$ cat src/rtl/btn_debounce_pkg.sv
// Shared definitions for the push-button debounce front end: FSM state
// encodings and the default qualification window for the 50 MHz board clock.
package btn_debounce_pkg;

    typedef enum logic [1:0] {
        IDLE_LO = 2'd0,
        WAIT_HI = 2'd1,
        IDLE_HI = 2'd2,
        WAIT_LO = 2'd3
    } state_e;

    // 20 ms at 50 MHz
    localparam int DEF_STABLE_CYCLES = 1000000;
    localparam int DEF_CNT_W         = 20;

endpackage

$ cat src/rtl/btn_debounce_sync_2ff.sv
// Two-flop synchroniser for asynchronous board inputs; both stages reset to 0.
module sync_2ff (
    input  logic clk,
    input  logic rst_n,
    input  logic d,
    output logic q
);

    logic r_s1;
    logic r_s2;

    always_ff @(posedge clk or negedge rst_n) begin
        if (!rst_n) begin
            r_s1 <= 1'b0;
            r_s2 <= 1'b0;
        end else begin
            r_s1 <= d;
            r_s2 <= r_s1;
        end
    end

    assign q = r_s2;

endmodule

$ cat src/rtl/btn_debounce.sv
// Debounces a bouncy mechanical input: synchronises it, qualifies each level
// change over STABLE_CYCLES consecutive cycles, and emits registered edge pulses.
module btn_debounce
    import btn_debounce_pkg::*;
#(
    parameter int STABLE_CYCLES = DEF_STABLE_CYCLES,
    parameter int CNT_W         = DEF_CNT_W
) (
    input  logic clk,
    input  logic rst_n,
    input  logic btn_raw,
    output logic btn_level,
    output logic btn_rise,
    output logic btn_fall
);

    localparam logic [CNT_W-1:0] CNT_LAST = CNT_W'(STABLE_CYCLES - 1);

    logic             w_s2;
    state_e           r_state;
    state_e           w_state_nx;
    logic [CNT_W-1:0] r_cnt;
    logic [CNT_W-1:0] w_cnt_nx;
    logic             r_level;
    logic             w_level_nx;
    logic             r_rise;
    logic             w_rise_nx;
    logic             r_fall;
    logic             w_fall_nx;

    sync_2ff u_sync (
        .clk   (clk),
        .rst_n (rst_n),
        .d     (btn_raw),
        .q     (w_s2)
    );

    always_ff @(posedge clk or negedge rst_n) begin
        if (!rst_n) begin
            r_state <= IDLE_LO;
            r_cnt   <= '0;
            r_level <= 1'b0;
            r_rise  <= 1'b0;
            r_fall  <= 1'b0;
        end else begin
            r_state <= w_state_nx;
            r_cnt   <= w_cnt_nx;
            r_level <= w_level_nx;
            r_rise  <= w_rise_nx;
            r_fall  <= w_fall_nx;
        end
    end

    // Any sample disagreeing with the pending level drops back to the stable
    // state, so qualification always needs an unbroken run of STABLE_CYCLES.
    always_comb begin
        w_state_nx = r_state;
        w_cnt_nx   = r_cnt;
        w_level_nx = r_level;
        w_rise_nx  = 1'b0;
        w_fall_nx  = 1'b0;
        case (r_state)
            IDLE_LO: begin
                if (w_s2) begin
                    w_state_nx = WAIT_HI;
                    w_cnt_nx   = '0;
                end
            end
            WAIT_HI: begin
                if (!w_s2) begin
                    w_state_nx = IDLE_LO;
                    w_cnt_nx   = '0;
                end else if (r_cnt == CNT_LAST) begin
                    w_state_nx = IDLE_HI;
                    w_cnt_nx   = '0;
                    w_level_nx = 1'b1;
                    w_rise_nx  = 1'b1;
                end else begin
                    w_cnt_nx   = r_cnt + 1'b1;
                end
            end
            IDLE_HI: begin
                if (!w_s2) begin
                    w_state_nx = WAIT_LO;
                    w_cnt_nx   = '0;
                end
            end
            WAIT_LO: begin
                if (w_s2) begin
                    w_state_nx = IDLE_HI;
                    w_cnt_nx   = '0;
                end else if (r_cnt == CNT_LAST) begin
                    w_state_nx = IDLE_LO;
                    w_cnt_nx   = '0;
                    w_level_nx = 1'b0;
                    w_fall_nx  = 1'b1;
                end else begin
                    w_cnt_nx   = r_cnt + 1'b1;
                end
            end
            default: begin
                w_state_nx = IDLE_LO;
                w_cnt_nx   = '0;
                w_level_nx = 1'b0;
            end
        endcase
    end

    assign btn_level = r_level;
    assign btn_rise  = r_rise;
    assign btn_fall  = r_fall;

endmodule

$ cat config.mk
export PLATFORM = ihp-sg13g2
export DESIGN_NAME = btn_debounce
export DESIGN_NICKNAME = d
export VERILOG_FILES = /design/src/rtl/btn_debounce_pkg.sv /design/src/rtl/btn_debounce_sync_2ff.sv /design/src/rtl/btn_debounce.sv
export SDC_FILE = /design/constraint.sdc
export NUM_CORES = 1
export LEC_CHECK = 0
export BUFFER_PORTS_ARGS = -buffer_cell sg13g2_buf_2
export CAP_MARGIN = 25
export CORE_MARGIN = 20
export CORE_UTILIZATION = 28
export DETAILED_ROUTE_END_ITERATION = 6
export GPL_ROUTABILITY_DRIVEN = 0
export GPL_TIMING_DRIVEN = 0
export PLACE_DENSITY = 0.47
export SYNTH_ARGS = -nofsm -noshare
export SYNTH_HDL_FRONTEND = slang
export SYNTH_SLANG_ARGS = --single-unit
$ cat constraint.sdc
create_clock -name clk -period 1.21 [get_ports clk]
set_clock_uncertainty 0.05 [all_clocks]
set_input_delay 0.121 -clock clk [delete_from_list [all_inputs] [get_ports clk]]
set_output_delay 0.121 -clock clk [all_outputs]
set_load 0.05 [all_outputs]
# After elaboration in Yosys (flattened, before gate mapping)
# Cells that the tools add are included.
# word_totals
mem_count	0
output_inout_bits	3
input_bits	3
register_bits	27
latch_bits	0
ram_bits	0
rom_bits	0
# classes
n_mul	0
n_div	0
n_bitwise	0
addsub	1
n_shift	0
n_mux	23
n_eq_ne	12
n_lt_le_gt_ge	0
n_reduce_logical	5
# ops
op	count
2-to-1 mux 20 bit	5
one-hot mux 20 bit (4 select lines)	1
adder 20 x 1 -> 20 bit (second input constant)	1
== test 20 bit (second input constant)	1
2-to-1 mux 2 bit	6
2-to-1 mux 1 bit	9
!= test 2 bit (second input constant)	4
one-hot mux 2 bit (4 select lines)	1
AND reduction 5 bit	1
== test 2 bit (second input constant)	2
!= test 2 x 1 -> 1 bit (second input constant)	2
AND reduction 4 bit	1
!= test 3 x 2 -> 1 bit (second input constant)	1
!= test 3 bit (second input constant)	1
== test 2 x 1 -> 1 bit (second input constant)	1
zero test 2 bit	1
one-hot mux 1 bit (2 select lines)	1
AND reduction 2 bit	1
nonzero test 2 bit	1

# Logic depth before layout (Yosys ltp)
# Gate-level depths: netlist of the first run.
# depth
depth_word	4
depth_mapped	7

# By module
# Synthesis of the first run repeated with hierarchy kept, for this count alone.
# unflattened
cells_unflattened	163
area_unflattened_um2	2596.3
# by_module_without_submodules
module	cells_each	instances	area_each_um2
btn_debounce	161	1	2498.3
sync_2ff	2	1	98.0

# Worst setup path after synthesis of the first run
# OpenSTA, ideal clock, no wires.
# synth_timing
path_type	flip-flop to flip-flop
from	reg r_cnt[0]
to	reg r_level (netlist: btn_level)
stages_incl_launch_ff	6
period_less_slack_ns	1.159
t_arrival_ns	0.981
t_required_ns	1.032
slack_ns	0.051
setup_ns	0.128
cell_sequence	dfrbpq_1 nand3_1 nor4_2 and2_1 nand3_1 a22oi_1
# synth_between
elab_chain_cells	3
# synth_lines
element	line	text
from (decl)	btn_debounce.sv:22	logic [CNT_W-1:0] r_cnt;
from (signal assigned)	btn_debounce.sv:47	r_cnt <= w_cnt_nx;
== test 20 bit *	btn_debounce.sv:73, btn_debounce.sv:92	
!= test 2 bit (no line)	n/a	
AND reduction 5 bit (no line) *	n/a	
to (signal assigned)	btn_debounce.sv:48	r_level <= w_level_nx;
to (decl)	btn_debounce.sv:24	logic r_level;
# Every way passes the cells marked *; elsewhere a longest branch is shown, timed or not.
# A chain may end at the register's enable or synchronous reset.

# Final worst setup path of the first run
# layout_timing
from	reg r_cnt[11]
to	reg r_rise (netlist: btn_rise)
# layout_between
elab_chain_cells	4
# layout_lines
element	line	text
== test 20 bit	btn_debounce.sv:73	end else if (r_cnt == CNT_LAST) begin
2-to-1 mux 1 bit	btn_debounce.sv:73	
2-to-1 mux 1 bit	btn_debounce.sv:70	if (!w_s2) begin
2-to-1 mux 1 bit	btn_debounce.sv:62	case (r_state)
net w_rise_nx	btn_debounce.sv:27	logic w_rise_nx;
to (signal assigned)	btn_debounce.sv:49	r_rise <= w_rise_nx;
to (decl)	btn_debounce.sv:26	logic r_rise;
# The timed path passes the listed nets, and every way through them passes these cells.

==> flow_summary.yaml, run 1 <==
floorplan:
  core_um2: 8491
  die_x_um: 134.2
  tapCellCount: 0
  io_pins: 6
  dieHeight_um: 134.2
  fp-row-count: 24
  dieArea_um2: 18020
  initial_core_util_pct: 29.27
yosys:
  syn-cell-area_um2: 2486
  ys_types: 30
  synth_cells: 141
  synth-seq-cells: 27
  synth_nets: 144
  yosysTopAreaCell: "dfrbpq_1"
  synthTopCellsByArea: "dfrbpq_1 53%, nor2_1 5.0%, nand3_1 4.4%, xor2_1 4.1%, a21o_1 4.1%"
  yosys_warnings: 1
  synth_top_cell_area_share_pct: 53.21
  yosysSeqAreaShare_pct: 53.21
  syn_avg_cell_area_um2: 17.63
finish:
  layout_common_cells: "25 x buf_1, 15 x buf_2, 14 x nor2_1, 14 x dfrbpq_1, 13 x dfrbpq_2"
  final_common_cell: "buf_1"
  nets: 198
  syn2layout_area_growth_pct: 26.35
  final_cells: 194
  seqCellArea_um2: 1346
  multiInputGateArea_um2: 1152
  fillCellCount: 555
  n_antenna_cell: 0
  drive_gt1_share_pct: 31.44
worst_hold_path:
  holdPathEnd: "u_sync.q$_DFF_PN0_"
  whs_path_depth: 0
  hold_start: "u_sync.r_s1$_DFF_PN0_"
  hp-class: "flip-flop to flip-flop"
worst_setup_path:
  startpoint_type: "flip-flop"
  reg2reg_from: "r_cnt[11]$_DFFE_PN0P_"
  reg2reg_to: "btn_rise$_DFF_PN0_"
  critPathCaptureType: "flip-flop"
  cp_max_fo: 5
  worstRegToRegCells: 6
  critPathArrivalTime_ns: 1.26
  reg2reg_slack_ns: -0.02
  critPathKind: "flip-flop to flip-flop"
  critical_path_required_ns: 1.24
sta:
  fmax_ghz: 0.8161
  worst_pin_slew_ns: 0.2332
  hold_violations: 0
  fin_crit_ns: 1.225
  slew-limit-headroom_pct: 90.70
  setup_violations: 5
  fanout_violations: 0
  maxSlewViolCount: 0
  setup_ws_ns: -0.01528
  finalCritPeriodShare_pct: 101.3
  rsz0062_at_grt: "yes"
placed_design:
  port_buffers: 5
  dp.final_hpwl_mm: 3.089
  dp_cells: 157
clocking:
  root_buffer: "buf_4"
  clk_pin_slew_ns: 0.05
  htree_levels: 2
  cts_tree: "built"
  clock_latency_ns: 0.20
  clock_path_buffers: 2
  cts.sinks: 27
  cts_buffers: 5
routing:
  drtIter0Drc: 20
  antenna_left: 0
  metal3_wirelength_mm: 1.875
  drc: 0
  via_per_inst: 6.227
  wirelength_mm: 4.579
  dr.pass1.iters: 4
  metal2_length_mm: 2.571
  wire_per_inst_um: 23.60
  vias: 1208
  route.metal4.wl_um: 131
pwr:
  ir_drop_mv: 3.731
  power_mw: 2.106
  p_per_area_nw_per_um2: 670.7
  cellLeakagePower_nw: 345.6
grt:
  antenna_found_initial: 0
  grt_pass1_wl_mm: 7.005
  track_usage_pct: 3.490
  overflow: 0
  grt_start_max_net_pins: 9
  first_global_vias: 1148
run:
  maxCapViolCount: 0
run_status:
  violations: "negative setup slack"
  outcome: "finished with violations"
[cell type report]
class | instances | share of cell area, %
multi-input cells | 105 | 36.68
clock buffers | 5 | 2.311
clock inverters | 1 | 0.1733
repair buffers | 47 | 15.02
inverters | 5 | 0.8666
flip-flops and latches | 27 | 42.87
plain buffers | 4 | 2.080
[where the power goes]
part | switching (mW) | internal, mW
combinational | 0.213 | 0.249
sequential | 0.0257 | 1.27
clock | 0.189 | 0.155
total | 0.427 | 1.68
[state kept, by name, summed over array words and instances (netlist names)]
signal and flops:
btn_fall 1, btn_level 1, btn_rise 1, r_cnt 20, r_state 2, u_sync.q 1
u_sync.r_s1 1
[worst max-delay path, cell delays in order, from the launching register on]
cell	delay, ns
dfrbpq_1	0.22
nor4_1	0.22
and4_2	0.26
and2_1	0.12
nand3_1	0.09
buf_2	0.11
nor2_2	0.04
[through the flow]
stage	TNS [ns]	setup slack [ns]	cell area (µm²)	hold WS, ns	utilization, %
after floorplan	0	0.05075	2486	0.1032	-
after global placement	-1.317	-0.1369	2531	0.1348	29.81
after detailed placement	-4.240	-0.3662	2611	0.1353	30.75
after CTS	-0.01765	-0.01765	2881	0.1526	33.93
after global routing	-0.5027	-0.06587	3141	0.1612	36.99
final	-0.04002	-0.01528	3141	0.1530	36.99
[metal layers]
metal | GRT usage (%) | part of all wire, %
Metal2 | 9.243 | 56
Metal5 | 0 | 0
Metal4 | 0 | 2.9
Metal3 | 5.235 | 41
[cell families (layout without fill, tap and decap cells)]
kind of cell | count (synthesis) | in the layout | share of synthesized area [%]
buf+inv | 9 | 62 | 3.066
simple gates | 71 | 71 | 27.08
xor+xnor | 12 | 12 | 7.008
compound gates | 22 | 22 | 9.631
flops | 27 | 27 | 53.21
[synthesized netlist by cell type (all sizes together)]
master / count
or3: 1
xor2: 7
a21o: 8
and4: 4
nor2b: 3
nor2: 18
nand2: 9
o21ai: 7
nor3: 6
buf: 4
and3: 1
a21oi: 4
nand2b: 1
and2: 2
nand3: 12
inv: 5
dfrbpq: 27
nand4: 6
or2: 2
nor4: 6
xnor2: 5
a22oi: 3
[worst max path at each step]
stage	start	to	slack, ns	depth (start not counted)
2_1_floorplan	r_cnt[0]$_DFFE_PN0P_	btn_level$_DFFE_PN0P_	0.05	5
4_1_cts	r_state[0]$_DFFE_PN0P_	r_cnt[15]$_DFFE_PN0P_	-0.02	10
3_3_place_gp	r_cnt[0]$_DFFE_PN0P_	r_cnt[9]$_DFFE_PN0P_	-0.14	5
5_1_grt	r_cnt[11]$_DFFE_PN0P_	btn_rise$_DFF_PN0_	-0.07	6
6_report	r_cnt[11]$_DFFE_PN0P_	btn_rise$_DFF_PN0_	-0.02	6
3_5_place_dp	r_state[1]$_DFFE_PN0P_	r_cnt[15]$_DFFE_PN0P_	-0.37	9
[timing repair]
action,4_1_cts,5_1_grt
hold buffers,1,0
endpoints found under the hold margin,1,0
setup buffers,9,21
pin swaps,6,16
gates resized for setup,22,21
setup endpoints to repair,25,18
(Power assumes the default switching activity.)
==> run 2: changes to the inputs <==
--- a/config.mk
+++ b/config.mk
@@ -12,6 +12,7 @@
 export DETAILED_ROUTE_END_ITERATION = 6
 export GPL_ROUTABILITY_DRIVEN = 0
 export GPL_TIMING_DRIVEN = 0
+export MAX_ROUTING_LAYER = Metal4
 export PLACE_DENSITY = 0.47
 export SYNTH_ARGS = -nofsm -noshare
 export SYNTH_HDL_FRONTEND = slang
==> constraint.sdc (replaced) <==
create_clock -name clk -period 1.1 [get_ports clk]
set_clock_uncertainty 0.05 [all_clocks]
set_input_delay 0.11 -clock clk [delete_from_list [all_inputs] [get_ports clk]]
set_output_delay 0.11 -clock clk [all_outputs]
set_load 0.05 [all_outputs]
==> run 2 against run 1 <==
- the flow still finishes with violations (negative setup slack)
- via count up 7.0%
- final area rose by 9.1%
- clock-buffer cell count up 2
- global-route usage is 1.9 points higher
- sequential power is 9% higher
==> flow_summary.yaml, run 2 (synthesis results as in run 1) <==
clocking:
  cts.sinks: 27
  cts_tree: "built"
  htree_levels: 2
  root_buffer: "buf_4"
  clk_pin_slew_ns: 0.05
  cts_buffers: 5
  clock_latency_ns: 0.20
  clock_path_buffers: 2
routing:
  antenna_left: 0
  vias: 1293
  wirelength_mm: 5.222
  drtIter0Drc: 82
  wire_per_inst_um: 24.29
  drc: 0
  dr.pass1.iters: 4
  via_per_inst: 6.014
worst_setup_path:
  critPathKind: "flip-flop to flip-flop"
  worstRegToRegCells: 8
  critical_path.top_delay_family: "simple AND/OR/NAND/NOR gates"
  reg2reg_slack_ns: -0.08
  critical_path.slowest_cell: "dfrbpq_1"
  cp.buffers_inverters: 3
  critical_path_required_ns: 1.13
  startpoint_type: "flip-flop"
  reg2reg_from: "r_cnt[5]$_DFFE_PN0P_"
  critical_path_depth: 8
  cp_max_fo: 5
  critPathCaptureType: "flip-flop"
  slowest_delay_ns: 0.21
  worstPathCellList: "nand3_1 -> buf_4 -> nor4_2 -> buf_2 -> and2_1 -> nand3_1 -> buf_1 -> nand2_2"
  crit_top_cell: "nand3_1"
  reg2reg_to: "r_state[1]$_DFFE_PN0P_"
  critPathArrivalTime_ns: 1.21
sta:
  timing.hold.ws_ns: 0.1489
  slew-limit-headroom_pct: 90.35
  tns_ns: -0.6688
  finalCritPeriodShare_pct: 107.2
  fin_crit_ns: 1.179
  setup_violations: 17
  hold_violations: 0
  rsz0062_at_grt: "yes"
  worst_pin_slew_ns: 0.2419
  fmax_ghz: 0.8479
  fanout_violations: 0
  setup_ws_ns: -0.07937
  maxSlewViolCount: 0
finish:
  n_antenna_cell: 0
  layout_common_cells: "46 x buf_1, 15 x dfrbpq_2, 12 x nand3_1, 12 x buf_2, 12 x dfrbpq_1"
  fillCellCount: 556
  final_common_cell: "buf_1"
  largest_reg_flops: 20
  final_cells: 215
  reg_top3: "r_cnt: 20 flops, r_state: 2 flops"
  drive_gt1_share_pct: 34.88
  fin_area_um2: 3427
  nets: 217
  syn2layout_area_growth_pct: 37.88
  largest_register: "r_cnt"
floorplan:
  die_x_um: 134.2
  dieHeight_um: 134.2
  core_um2: 8491
  fp-row-count: 24
  dieArea_um2: 18020
  tapCellCount: 0
  initial_core_util_pct: 29.27
  io_pins: 6
grt:
  track_usage_pct: 5.426
  grt_start_max_net_pins: 9
  overflow: 0
  first_global_vias: 1282
  grt_pass1_wl_mm: 7.819
  antenna_found_initial: 0
pwr:
  cellLeakagePower_nw: 330.5
  p_per_area_nw_per_um2: 734.8
  ir_drop_mv: 3.859
placed_design:
  dp_cells: 157
  port_buffers: 5
  placed_area_um2: 2649
  dp_slack_ns: -0.5456
  dp.final_hpwl_mm: 3.115
worst_hold_path:
  hp-class: "flip-flop to flip-flop"
  hold_start: "u_sync.r_s1$_DFF_PN0_"
  holdPathEnd: "u_sync.q$_DFF_PN0_"
  whs_path_depth: 0
run_status:
  outcome: "finished with violations"
  violations: "negative setup slack"
run:
  maxCapViolCount: 0
run 2: cell types whose count changed in the layout (fill, tap and decap cells not counted), sizes merged:
cell	change
buf	+21
run 2: worst max-delay path by stage:
| stage | startpoint | endpoint | slack [ns] |
|---|---|---|---|
| after global routing | r_cnt[5]$_DFFE_PN0P_ | btn_level$_DFFE_PN0P_ | -0.14 |
| after detailed placement | r_state[1]$_DFFE_PN0P_ | r_cnt[15]$_DFFE_PN0P_ | -0.55 |
| after CTS | r_cnt[2]$_DFFE_PN0P_ | btn_level$_DFFE_PN0P_ | -0.04 |
| after global placement | r_state[1]$_DFFE_PN0P_ | r_cnt[3]$_DFFE_PN0P_ | -0.19 |
| final | r_cnt[5]$_DFFE_PN0P_ | r_state[1]$_DFFE_PN0P_ | -0.08 |
| after floorplan | r_cnt[0]$_DFFE_PN0P_ | btn_level$_DFFE_PN0P_ | -0.0005 |
run 2: repair_timing:
| action | 4_1_cts | 5_1_grt |
|---|---|---|
| gates cloned | 0 | 0 |
| setup buffers | 36 | 15 |
| endpoints found under the hold margin | 1 | 0 |
| pin swaps | 25 | 29 |
| gates resized for setup | 43 | 19 |
| hold buffers | 1 | 0 |
| setup endpoints to repair | 25 | 23 |
run 2: layout make-up:
cell class / instances / area, µm² / share of cell area (%)
plain buffers: 3 / 56.25 / 1.641
clock buffers: 7 / 87.09 / 2.541
clock inverters: 1 / 5.443 / 0.1588
inverters: 5 / 27.22 / 0.7941
multi-input cells: 105 / 1212 / 35.36
flip-flops and latches: 27 / 1350 / 39.39
repair buffers: 67 / 689.5 / 20.12
run 2: per-stage QoR:
| stage | power (mW) | util (%) |
|---|---|---|
| floorplan | 1.685 | - |
| global placement | 1.765 | 30.26 |
| detailed placement | 1.804 | 31.20 |
| CTS | 2.428 | 38.06 |
| global route | 2.608 | 40.36 |
| finish | 2.518 | 40.36 |
run 2: metal layers:
layer   track usage, %  vias up  share of wire [%]  wire, µm
Metal1               -      668                  -         -
Metal2           9.936      599                 57      2959
Metal3           6.111       26                 41      2122
Metal4               0        0                2.7       139
Metal5               -        -                  0         0
run 2: power by group:
group          total, mW  internal (mW)  switching (mW)
clock network      0.409          0.192           0.217
logic              0.693          0.387           0.306
registers           1.42           1.40          0.0187
